--- config.mk ---
export PLATFORM = asap7
export DESIGN_NAME = rom_sequencer_flat
export DESIGN_NICKNAME = d
export VERILOG_FILES = /design/src/rtl/rom_sequencer_if.sv /design/src/rtl/rom_sequencer.sv /design/src/flat_wrapper.sv
export SDC_FILE = /design/constraint.sdc
export NUM_CORES = 1
export LEC_CHECK = 0
export BUFFER_PORTS_ARGS = -buffer_cell BUFx2_ASAP7_75t_R
export CORE_MARGIN = 3
export CORE_UTILIZATION = 48
export CORNER = WC
export CTS_CLUSTER_DIAMETER = 15
export DETAILED_ROUTE_END_ITERATION = 6
export HOLD_SLACK_MARGIN = 5.0
export MAX_ROUTING_LAYER = M5
export PLACE_DENSITY = 0.71
export SKIP_CTS_REPAIR_TIMING = 1
export SLEW_MARGIN = 20
export SYNTH_ARGS = -nofsm -noshare
export SYNTH_HDL_FRONTEND = slang
export SYNTH_SLANG_ARGS = --single-unit
--- constraint.sdc ---
# times in ps, capacitances in fF
create_clock -name clock -period 870 [get_ports clock]
set_input_delay 0 -clock clock [delete_from_list [all_inputs] [get_ports clock]]
set_output_delay 0 -clock clock [all_outputs]
set_load 5 [all_outputs]
--- src/rtl/rom_sequencer_if.sv ---
// Bus bundle for rom_sequencer: random-read port plus playback control/status.
// The master drives requests, and the slave (the sequencer) drives data and status.
interface rom_sequencer_if #(
    parameter int DATA_WIDTH = 8,
    parameter int ADDR_WIDTH = 3
);
    logic                  rd_en;
    logic [ADDR_WIDTH-1:0] rd_addr;
    logic [DATA_WIDTH-1:0] rd_data;
    logic                  rd_valid;
    logic                  start;
    logic [ADDR_WIDTH:0]   length;
    logic                  abort;
    logic [DATA_WIDTH-1:0] play_data;
    logic                  play_valid;
    logic                  busy;
    logic                  done;

    modport master (
        output rd_en, rd_addr, start, length, abort,
        input  rd_data, rd_valid, play_data, play_valid, busy, done
    );

    modport slave (
        input  rd_en, rd_addr, start, length, abort,
        output rd_data, rd_valid, play_data, play_valid, busy, done
    );
endinterface

--- src/rtl/rom_sequencer.sv ---
// Constant-content ROM with a registered random-read port and an independent
// playback engine that streams rom[0..len-1], holding each word STEP_CYCLES clocks.
module rom_sequencer #(
    parameter int DATA_WIDTH  = 8,
    parameter int ADDR_WIDTH  = 3,
    parameter int MODE        = 0,
    parameter int STEP_CYCLES = 1
) (
    input  logic           clock,
    input  logic           reset,
    rom_sequencer_if.slave bus
);
    localparam int DEPTH = 2 ** ADDR_WIDTH;
    localparam int CNT_W = (STEP_CYCLES > 1) ? $clog2(STEP_CYCLES) : 1;
    localparam logic [CNT_W-1:0]    CNT_LOAD  = CNT_W'(STEP_CYCLES - 1);
    localparam logic [ADDR_WIDTH:0] DEPTH_LEN = (ADDR_WIDTH + 1)'(DEPTH);

    typedef enum logic {IDLE, PLAY} state_t;

    logic [DATA_WIDTH-1:0] rom [DEPTH];

    genvar gi, gb;
    generate
        for (gi = 0; gi < DEPTH; gi++) begin : g_word
            localparam int K = gi % DATA_WIDTH;
            logic [DATA_WIDTH-1:0] word;
            for (gb = 0; gb < DATA_WIDTH; gb++) begin : g_bit
                if (MODE == 0) begin : g_onehot
                    assign word[gb] = (gb == K);
                end else if (MODE == 1) begin : g_therm
                    assign word[gb] = (gb <= K);
                end else begin : g_index
                    assign word[gb] = (((gi >> gb) & 1) != 0);
                end
            end
            assign rom[gi] = word;
        end
    endgenerate

    // Random-read port: fully independent of the playback FSM.
    logic [DATA_WIDTH-1:0] rd_data_reg;
    logic                  rd_valid_reg;

    always_ff @(posedge clock or negedge reset) begin
        if (!reset) begin
            rd_data_reg  <= '0;
            rd_valid_reg <= 1'b0;
        end else begin
            rd_valid_reg <= bus.rd_en;
            if (bus.rd_en) begin
                rd_data_reg <= rom[bus.rd_addr];
            end
        end
    end

    state_t                state_reg, state_next;
    logic [ADDR_WIDTH:0]   len_reg, len_next;
    logic [ADDR_WIDTH-1:0] index_reg, index_next;
    logic [CNT_W-1:0]      counter_reg, counter_next;
    logic [DATA_WIDTH-1:0] play_data_reg, play_data_next;
    logic                  play_valid_reg, play_valid_next;
    logic                  done_reg, done_next;
    logic [ADDR_WIDTH-1:0] index_inc;

    assign index_inc = index_reg + ADDR_WIDTH'(1);

    always_comb begin
        state_next      = state_reg;
        len_next        = len_reg;
        index_next      = index_reg;
        counter_next    = counter_reg;
        play_data_next  = play_data_reg;
        play_valid_next = 1'b0;
        done_next       = 1'b0;
        case (state_reg)
            IDLE: begin
                // abort alongside start suppresses the request entirely
                if (bus.start && !bus.abort) begin
                    if (bus.length == '0) begin
                        done_next = 1'b1;
                    end else begin
                        len_next        = (bus.length > DEPTH_LEN) ? DEPTH_LEN : bus.length;
                        index_next      = '0;
                        play_data_next  = rom[0];
                        play_valid_next = 1'b1;
                        counter_next    = CNT_LOAD;
                        state_next      = PLAY;
                    end
                end
            end
            PLAY: begin
                if (bus.abort) begin
                    state_next = IDLE;
                end else if (counter_reg != '0) begin
                    counter_next = counter_reg - CNT_W'(1);
                end else if ({1'b0, index_reg} != len_reg - (ADDR_WIDTH + 1)'(1)) begin
                    index_next      = index_inc;
                    play_data_next  = rom[index_inc];
                    play_valid_next = 1'b1;
                    counter_next    = CNT_LOAD;
                end else begin
                    done_next  = 1'b1;
                    state_next = IDLE;
                end
            end
            default: state_next = IDLE;
        endcase
    end

    always_ff @(posedge clock or negedge reset) begin
        if (!reset) begin
            state_reg      <= IDLE;
            len_reg        <= '0;
            index_reg      <= '0;
            counter_reg    <= '0;
            play_data_reg  <= '0;
            play_valid_reg <= 1'b0;
            done_reg       <= 1'b0;
        end else begin
            state_reg      <= state_next;
            len_reg        <= len_next;
            index_reg      <= index_next;
            counter_reg    <= counter_next;
            play_data_reg  <= play_data_next;
            play_valid_reg <= play_valid_next;
            done_reg       <= done_next;
        end
    end

    assign bus.rd_data    = rd_data_reg;
    assign bus.rd_valid   = rd_valid_reg;
    assign bus.play_data  = play_data_reg;
    assign bus.play_valid = play_valid_reg;
    assign bus.busy       = (state_reg == PLAY);
    assign bus.done       = done_reg;
endmodule

--- src/flat_wrapper.sv ---
// flat-port wrapper written by rule: the top's interface ports become plain ports
module rom_sequencer_flat 
#(
    parameter int DATA_WIDTH  = 8,
    parameter int ADDR_WIDTH  = 3,
    parameter int MODE        = 0,
    parameter int STEP_CYCLES = 1
)
  (clock, reset, bus_rd_en, bus_rd_addr, bus_start, bus_length, bus_abort, bus_rd_data, bus_rd_valid, bus_play_data, bus_play_valid, bus_busy, bus_done);
  rom_sequencer_if #(.DATA_WIDTH(DATA_WIDTH), .ADDR_WIDTH(ADDR_WIDTH)) bus_i ();
  input  logic clock;
  input  logic reset;
  input wire logic [$bits(bus_i.rd_en)-1:0] bus_rd_en;
  input wire logic [$bits(bus_i.rd_addr)-1:0] bus_rd_addr;
  input wire logic [$bits(bus_i.start)-1:0] bus_start;
  input wire logic [$bits(bus_i.length)-1:0] bus_length;
  input wire logic [$bits(bus_i.abort)-1:0] bus_abort;
  output wire logic [$bits(bus_i.rd_data)-1:0] bus_rd_data;
  output wire logic [$bits(bus_i.rd_valid)-1:0] bus_rd_valid;
  output wire logic [$bits(bus_i.play_data)-1:0] bus_play_data;
  output wire logic [$bits(bus_i.play_valid)-1:0] bus_play_valid;
  output wire logic [$bits(bus_i.busy)-1:0] bus_busy;
  output wire logic [$bits(bus_i.done)-1:0] bus_done;
  assign bus_i.rd_en = bus_rd_en;
  assign bus_i.rd_addr = bus_rd_addr;
  assign bus_i.start = bus_start;
  assign bus_i.length = bus_length;
  assign bus_i.abort = bus_abort;
  assign bus_rd_data = bus_i.rd_data;
  assign bus_rd_valid = bus_i.rd_valid;
  assign bus_play_data = bus_i.play_data;
  assign bus_play_valid = bus_i.play_valid;
  assign bus_busy = bus_i.busy;
  assign bus_done = bus_i.done;
  rom_sequencer #(.DATA_WIDTH(DATA_WIDTH), .ADDR_WIDTH(ADDR_WIDTH), .MODE(MODE), .STEP_CYCLES(STEP_CYCLES)) u_core (.clock(clock), .reset(reset), .bus(bus_i));
endmodule
==> impl_metrics.toml, run 1 <==
[outcome]
result_of_the_run = "finished, final reports clean"

[sta]
final_hold_viol_count = 0
setup_viol = 0
tcrit_tclk_final_pct = 61.23
max_slew.worst_pin.slew_ps = 172.0
slew_headroom_pct = 46.24
tns_ps = 0
timing_max_transition_violations_final = 0
grt_setup_unrepaired = "false"
clock-skew-final_ps = 8.099
period_needed_ps = 532.7
max_freq_mhz = 1877

[worst_setup_path]
crit_fanout = 12
critical_path.max_stage_delay_ps = 140
critPathKind = "reg -> reg"
timing.critical_path.required_ps = 921
cp_top_family = "simple AND/OR/NAND/NOR gates"
timing.critical_path.cells = "AND3x1 > NAND2x1 > OA211x2 > OR2x2 > INVx2 > AO221x1"
critPathArrivalTime_ps = 583
worstSetupEndpointType = "flop"
critical_path.n_buffers_inverters = 1
worst_setup_path_start_kind = "flop"
worst-r2r-setup-slack_ps = 337
cp_slowest_cell = "DFFASRHQNx1"

[yosys]
combinational_family_with_the_most_area_after_synthesis = "compound AO/OA/AOI/OAI gates"
synthDistinctLibCells = 27
top_cell_type_s_share_of_synthesized_area_pct = 49.06
synth_top_cells_by_count = "INVx1 (33), DFFASRHQNx1 (26), BUFx2 (9), OAI21x1 (8), AO32x1 (7)"
synth_seq_cells = 26
synth_sequential_area_ratio_pct = 49.06
synthTopCellsByArea = "DFFASRHQNx1 (49%), INVx1 (7.2%), OAI21x1 (4.6%)"
yosys.area.top_type = "DFFASRHQNx1"
synth_most_common_cell = "INVx1"
synth_area_per_cell_um2 = 0.1386
synth_flop_cell = "DFFASRHQNx1"
synth-compound-area-share_pct = 17.27
instance_count_of_the_mapped_netlist = 145
yosys.area_share.simple_pct = 16.47
post_synth_instance_area_um2 = 20.09
synth-xor-area-share_pct = 1.597
ys_warn_count = 1
async_reset_ff_share_pct = 100.0
adder_cell_fraction_of_synth_area_pct = 0

[cts]
clock_sink_count = 26
cts_buffer_count = 3
clock_tree.buffer_depth = 2
clkLatencyLatePin_ps = 76
path_clk_slew_ps = 69
cts_tree = "done"
clock_tree.root_cell = "BUFx2"
maximum_level_of_the_cts_h_tree = 1

[global_routing]
wire_length_of_the_first_global_routing_pass_um = 644
gr-total-overflow = 0
grt_pass1_vias = 1344
gr-usage-all-layers_pct = 4.197
grt_max_degree = 27

[layout]
layout.nets = 238
area_growth_syn_to_layout_pct = 29.90
post_route_cells_drive_above_1_share_pct = 37.33
n_diodes = 0

[drt]
drc = 0
drt-vias-per-instance = 5.756
route.final.wire_length_um = 441
m4WireLength_um = 51
drt_iter0_drc = 41
m2Wirelength_um = 134
num_vias = 1560
m3RoutedLength_um = 228
detail-route-antenna-nets = 0
drt-wirelength-per-cell_um = 1.627
drt_pass1_iterations = 3

[power]
power_density_nw_per_um2 = 3103
power.leakage_uw = 0.2601
final_total_pwr_uw = 80.99
vdd.ir_drop.worst_v = 0.001168

[die]
top_level_ports = 32
die_height_um = 12.47
std_cell_rows = 23
floorplan.die_area_um2 = 155.5
starting_density_of_the_core_pct = 50.35
core_region_area_um2 = 39.91
die-width_um = 12.47

[place]
detailed_place_hpwl_um = 329.7
port_buffers = 31
gpl.final_weighted_congestion = 0.5522

[hold_path]
hold_path_class = "in -> async"

[job]
max_cap_viols = 0
[placed cells by master, fill, tap and decap left out, types with 2 or more instances in the layout]
master,Yosys,routed
AND2x2,2,2
AND3x1,6,6
AND4x1,5,5
AO21x1,5,5
AO221x1,2,2
AO32x1,7,7
AOI21x1,2,2
BUFx2,9,69
DFFASRHQNx1,26,26
INVx1,33,33
INVx2,2,2
NAND2x1,4,4
NOR2x1,3,3
OA21x2,5,5
OAI21x1,8,8
OR2x2,2,2
OR3x1,5,5
OR4x1,4,4
OR5x1,4,4
TIEHIx1,1,26
[cells by family (layout without fill, tap and decap cells)]
logic type,count (synthesis),in the layout
buffers and inverters,50,105
DFF,26,26
and+or+nand+nor,35,35
AOI/OAI and AO/OA,31,31
xor gates and xnor gates,2,2
other,1,26
[where the power goes]
part	switching, µW	leakage, µW	total [µW]	internal [µW]
Clock	8.40	0.00389	11.6	3.23
Sequential	6.50	0.0531	33.7	27.2
Combinational	20.1	0.203	35.6	15.3
Total	35.0	0.260	81.0	45.7
[worst paths after layout]
path                                                     startpoint                                   to  cells past startpoint
worst max-delay path                u_core.bus.play_valid$_DFF_PN0_      u_core.index_reg[2]$_DFFE_PN0P_                      6
worst min-delay path                                          reset  u_core.bus.play_data[7]$_DFFE_PN0P_                      4
worst max register to register      u_core.bus.play_valid$_DFF_PN0_      u_core.index_reg[2]$_DFFE_PN0P_                      6
worst min register to register  u_core.bus.play_data[2]$_DFFE_PN0P_  u_core.bus.play_data[2]$_DFFE_PN0P_                      1
max in group asynchronous                                     reset    u_core.bus.rd_data[0]$_DFFE_PN0P_                      4
min in group clock                                        bus_abort            u_core.bus.done$_DFF_PN0_                      5
[final cells by class]
cell class	count	area (µm²)
Sequential cell	26	9.856
Fill cell	202	13.81
Clock inverter	1	0.07290
Timing Repair Buffer	66	4.811
Clock buffer	3	0.2187
Tap cell	46	1.341
Inverter	35	1.560
Multi-Input combinational cell	68	7.100
Tie cell	26	1.137
[per-stage QoR]
step / hold slack [ps] / std cells / cell area [µm²] / utilization [%] / setup WS [ps]
2_1_floorplan: -28.25 / 170 / 21.18 / - / 421.4
3_3_place_gp: 19.69 / 232 / 23.26 / 58.28 / 362.0
3_5_place_dp: 20.40 / 232 / 23.26 / 58.28 / 352.6
4_1_cts: -77.51 / 236 / 23.55 / 59.01 / 343.7
5_1_grt: 9.721 / 271 / 26.10 / 65.40 / 321.0
6_report: 6.627 / 271 / 26.10 / 65.40 / 337.3
[tightest hold or removal path, cell delays in order]
cell and delay, ps:
BUFx2 19, BUFx2 23, BUFx2 23, BUFx2 81
[layer usage]
metal  share of wire, %  global-route usage [%]
M2                   30                   5.700
M6                    0                       -
M5                  6.1                   1.112
M3                   52                   6.681
M4                   12                   2.238
M7                    0                       -
No activity file was read; power rests on OpenSTA's default activity.
==> run 2: changes to the inputs <==
--- a/config.mk
+++ b/config.mk
@@ -13,7 +13,7 @@
 export DETAILED_ROUTE_END_ITERATION = 6
 export HOLD_SLACK_MARGIN = 5.0
 export MAX_ROUTING_LAYER = M5
-export PLACE_DENSITY = 0.71
+export PLACE_DENSITY = 0.74
 export SKIP_CTS_REPAIR_TIMING = 1
 export SLEW_MARGIN = 20
 export SYNTH_ARGS = -nofsm -noshare
==> constraint.sdc (replaced) <==
# times in ps, capacitances in fF
create_clock -name clock -period 435 [get_ports clock]
set_input_delay 0 -clock clock [delete_from_list [all_inputs] [get_ports clock]]
set_output_delay 0 -clock clock [all_outputs]
set_load 5 [all_outputs]
==> run 2 against run 1 <==
The flow now finishes with violations (negative setup slack); non-clock buffer count rose by 14; worst setup slack got worse by 350 ps; sequential power rose by 81%; clock power rose by 99%; critical path depth rose by 1; combinational power rose to 2.5 times the previous value.
==> impl_metrics.toml, run 2 (synthesis gave the netlist of run 1 again) <==
[outcome]
result_of_the_run = "finished with violations"
violations = "negative setup slack"

[worst_setup_path]
cp_top_family = "compound AO/OA/AOI/OAI gates"
critPathArrivalTime_ps = 503
startpoint = "u_core.len_reg[1]$_DFFE_PN0P_"
end_point_of_the_critical_path = "u_core.bus.play_data[3]$_DFFE_PN0P_"
worst_setup_path_start_kind = "flop"
worstReg2RegEnd = "u_core.bus.play_data[3]$_DFFE_PN0P_"
timing.critical_path.cells = "XOR2x2 > AND3x1 > AO21x1 > OA211x2 > BUFx3 > OR5x1 > OAI21x1"
r2r_start = "u_core.len_reg[1]$_DFFE_PN0P_"
worstSetupEndpointType = "flop"
worst-r2r-setup-slack_ps = -13
cp_slowest_cell = "DFFASRHQNx1"
timing.critical_path.required_ps = 490
critical_path.max_stage_delay_ps = 120
critical_path.n_buffers_inverters = 1
critPathKind = "reg -> reg"
rr_worst_depth = 7
critical_path_depth = 7
crit_fanout = 5

[sta]
slew_headroom_pct = 47.94
clock-skew-final_ps = 7.575
tns_ps = -49.54
period_needed_ps = 448.5
tcrit_tclk_final_pct = 103.1
max_slew.worst_pin.slew_ps = 166.6
timing_max_transition_violations_final = 0
setup_viol = 9
max_freq_mhz = 2230
grt_setup_unrepaired = "true"
final_hold_viol_count = 0
min_setup_slack_post_route_ps = -13.49

[cts]
path_clk_slew_ps = 69
clkLatencyLatePin_ps = 75
clock_sink_count = 26
cts_tree = "done"
cts_buffer_count = 3
clock_tree.buffer_depth = 2
maximum_level_of_the_cts_h_tree = 1
clock_tree.root_cell = "BUFx2"

[power]
vdd.ir_drop.worst_v = 0.002375
p_sw_uw = 73.51
final_total_pwr_uw = 174.7
clkPwrFrac_pct = 13.3
swShare_pct = 42.08
register_share_of_total_power_pct = 34.9
power.leakage_uw = 0.2905
internal_power_uw = 100.9
combinationalPowerShare_pct = 51.9
power_density_nw_per_um2 = 6366

[die]
floorplan.die_area_um2 = 155.5
top_level_ports = 32
starting_density_of_the_core_pct = 50.35
die-width_um = 12.47
std_cell_rows = 23
core_region_area_um2 = 39.91
die_height_um = 12.47

[layout]
layout.filler_cells = 227
design_area_final_um2 = 27.44
leading_cell_types_in_the_layout_fill_and_taps_excluded = "BUFx2 (78), INVx1 (33), DFFASRHQNx1 (26), TIEHIx1 (26), OAI21x1 (8)"
layout.nets = 253
post_route_cells_drive_above_1_share_pct = 41.25
layout_commonest_cell = "BUFx2"
n_diodes = 0
area_growth_syn_to_layout_pct = 36.58

[drt]
drt_pass1_iterations = 4
drt_iter0_drc = 28
drt-vias-per-instance = 5.724
route.final.wire_length_um = 499
detail-route-antenna-nets = 0
num_vias = 1637
drc = 0
drt-wirelength-per-cell_um = 1.745

[place]
placed_area_um2 = 24.13
detailed_place_hpwl_um = 353.1
gpl.final_weighted_congestion = 0.5570
port_buffers = 31

[job]
max_cap_viols = 0

[global_routing]
gr-total-overflow = 0
gr-usage-all-layers_pct = 4.367
wire_length_of_the_first_global_routing_pass_um = 665
grt_max_degree = 27
grt_pass1_vias = 1345

[hold_path]
hold_path_class = "in -> async"
run 2: cell types whose count changed in the layout (fill, tap and decap cells not counted), sizes merged:
cell / before / now
BUF: 69 / 83
OA211: 1 / 2
run 2: how the worst min path moves through the flow:
stage                          from                                 to  slack [ps]  cells past startpoint
after floorplan               reset          u_core.bus.done$_DFF_PN0_         -28                      0
after global placement    bus_rd_en      u_core.bus.rd_valid$_DFF_PN0_          19                      1
after detailed placement  bus_rd_en      u_core.bus.rd_valid$_DFF_PN0_          20                      1
after CTS                 bus_rd_en      u_core.bus.rd_valid$_DFF_PN0_         -77                      1
after global routing      bus_rd_en      u_core.bus.rd_valid$_DFF_PN0_          10                      4
final                         reset  u_core.bus.rd_data[3]$_DFFE_PN0P_           8                      4
run 2: metal layers:
layer	wire (µm)	share of wire, %	global-route usage [%]	vias to the layer above
M7	0	0	-	-
M6	0	0	-	0
M5	28	5.6	1.165	0
M4	55	11	1.874	22
M3	262	53	7.197	94
M2	153	31	6.041	879
M1	-	-	-	642
run 2: area by class of cell:
| cell class | count | area, µm² | area share, % |
|---|---|---|---|
| clock buffer | 3 | 0.2187 | 0.7970 |
| clock inverter | 1 | 0.07290 | 0.2657 |
| inverter | 35 | 1.575 | 5.739 |
| multi-input combinational | 69 | 7.217 | 26.30 |
| sequential | 26 | 9.856 | 35.92 |
| tap | 46 | 1.341 | 4.888 |
| tie | 26 | 1.137 | 4.145 |
| timing repair buffer | 80 | 6.022 | 21.94 |
run 2: tightest hold or removal path: stages:
cell   delay [ps]
BUFx2          19
BUFx2          23
BUFx2          23
BUFx2          81
run 2: metrics by stage:
stage	cells	hold slack (ps)	utilization, %	worst slack (ps)
final	286	8.248	68.76	-13.49
after global routing	286	9.814	68.76	-22.63
after CTS	247	-76.94	61.20	-26.92
after detailed placement	243	20.24	60.47	-14.70
after global placement	243	19.39	60.47	-3.718
after floorplan	170	-28.25	-	-7.133
run 2: power by group through the flow:
stage	logic (µW)	clock network, µW	registers, µW
after detailed placement	78.8	0	62.3
after floorplan	67.7	0	61.2
after CTS	79.0	23.7	61.1
after global routing	95.1	25.3	61.7
after global placement	77.7	0	62.3
final	90.6	23.1	60.9
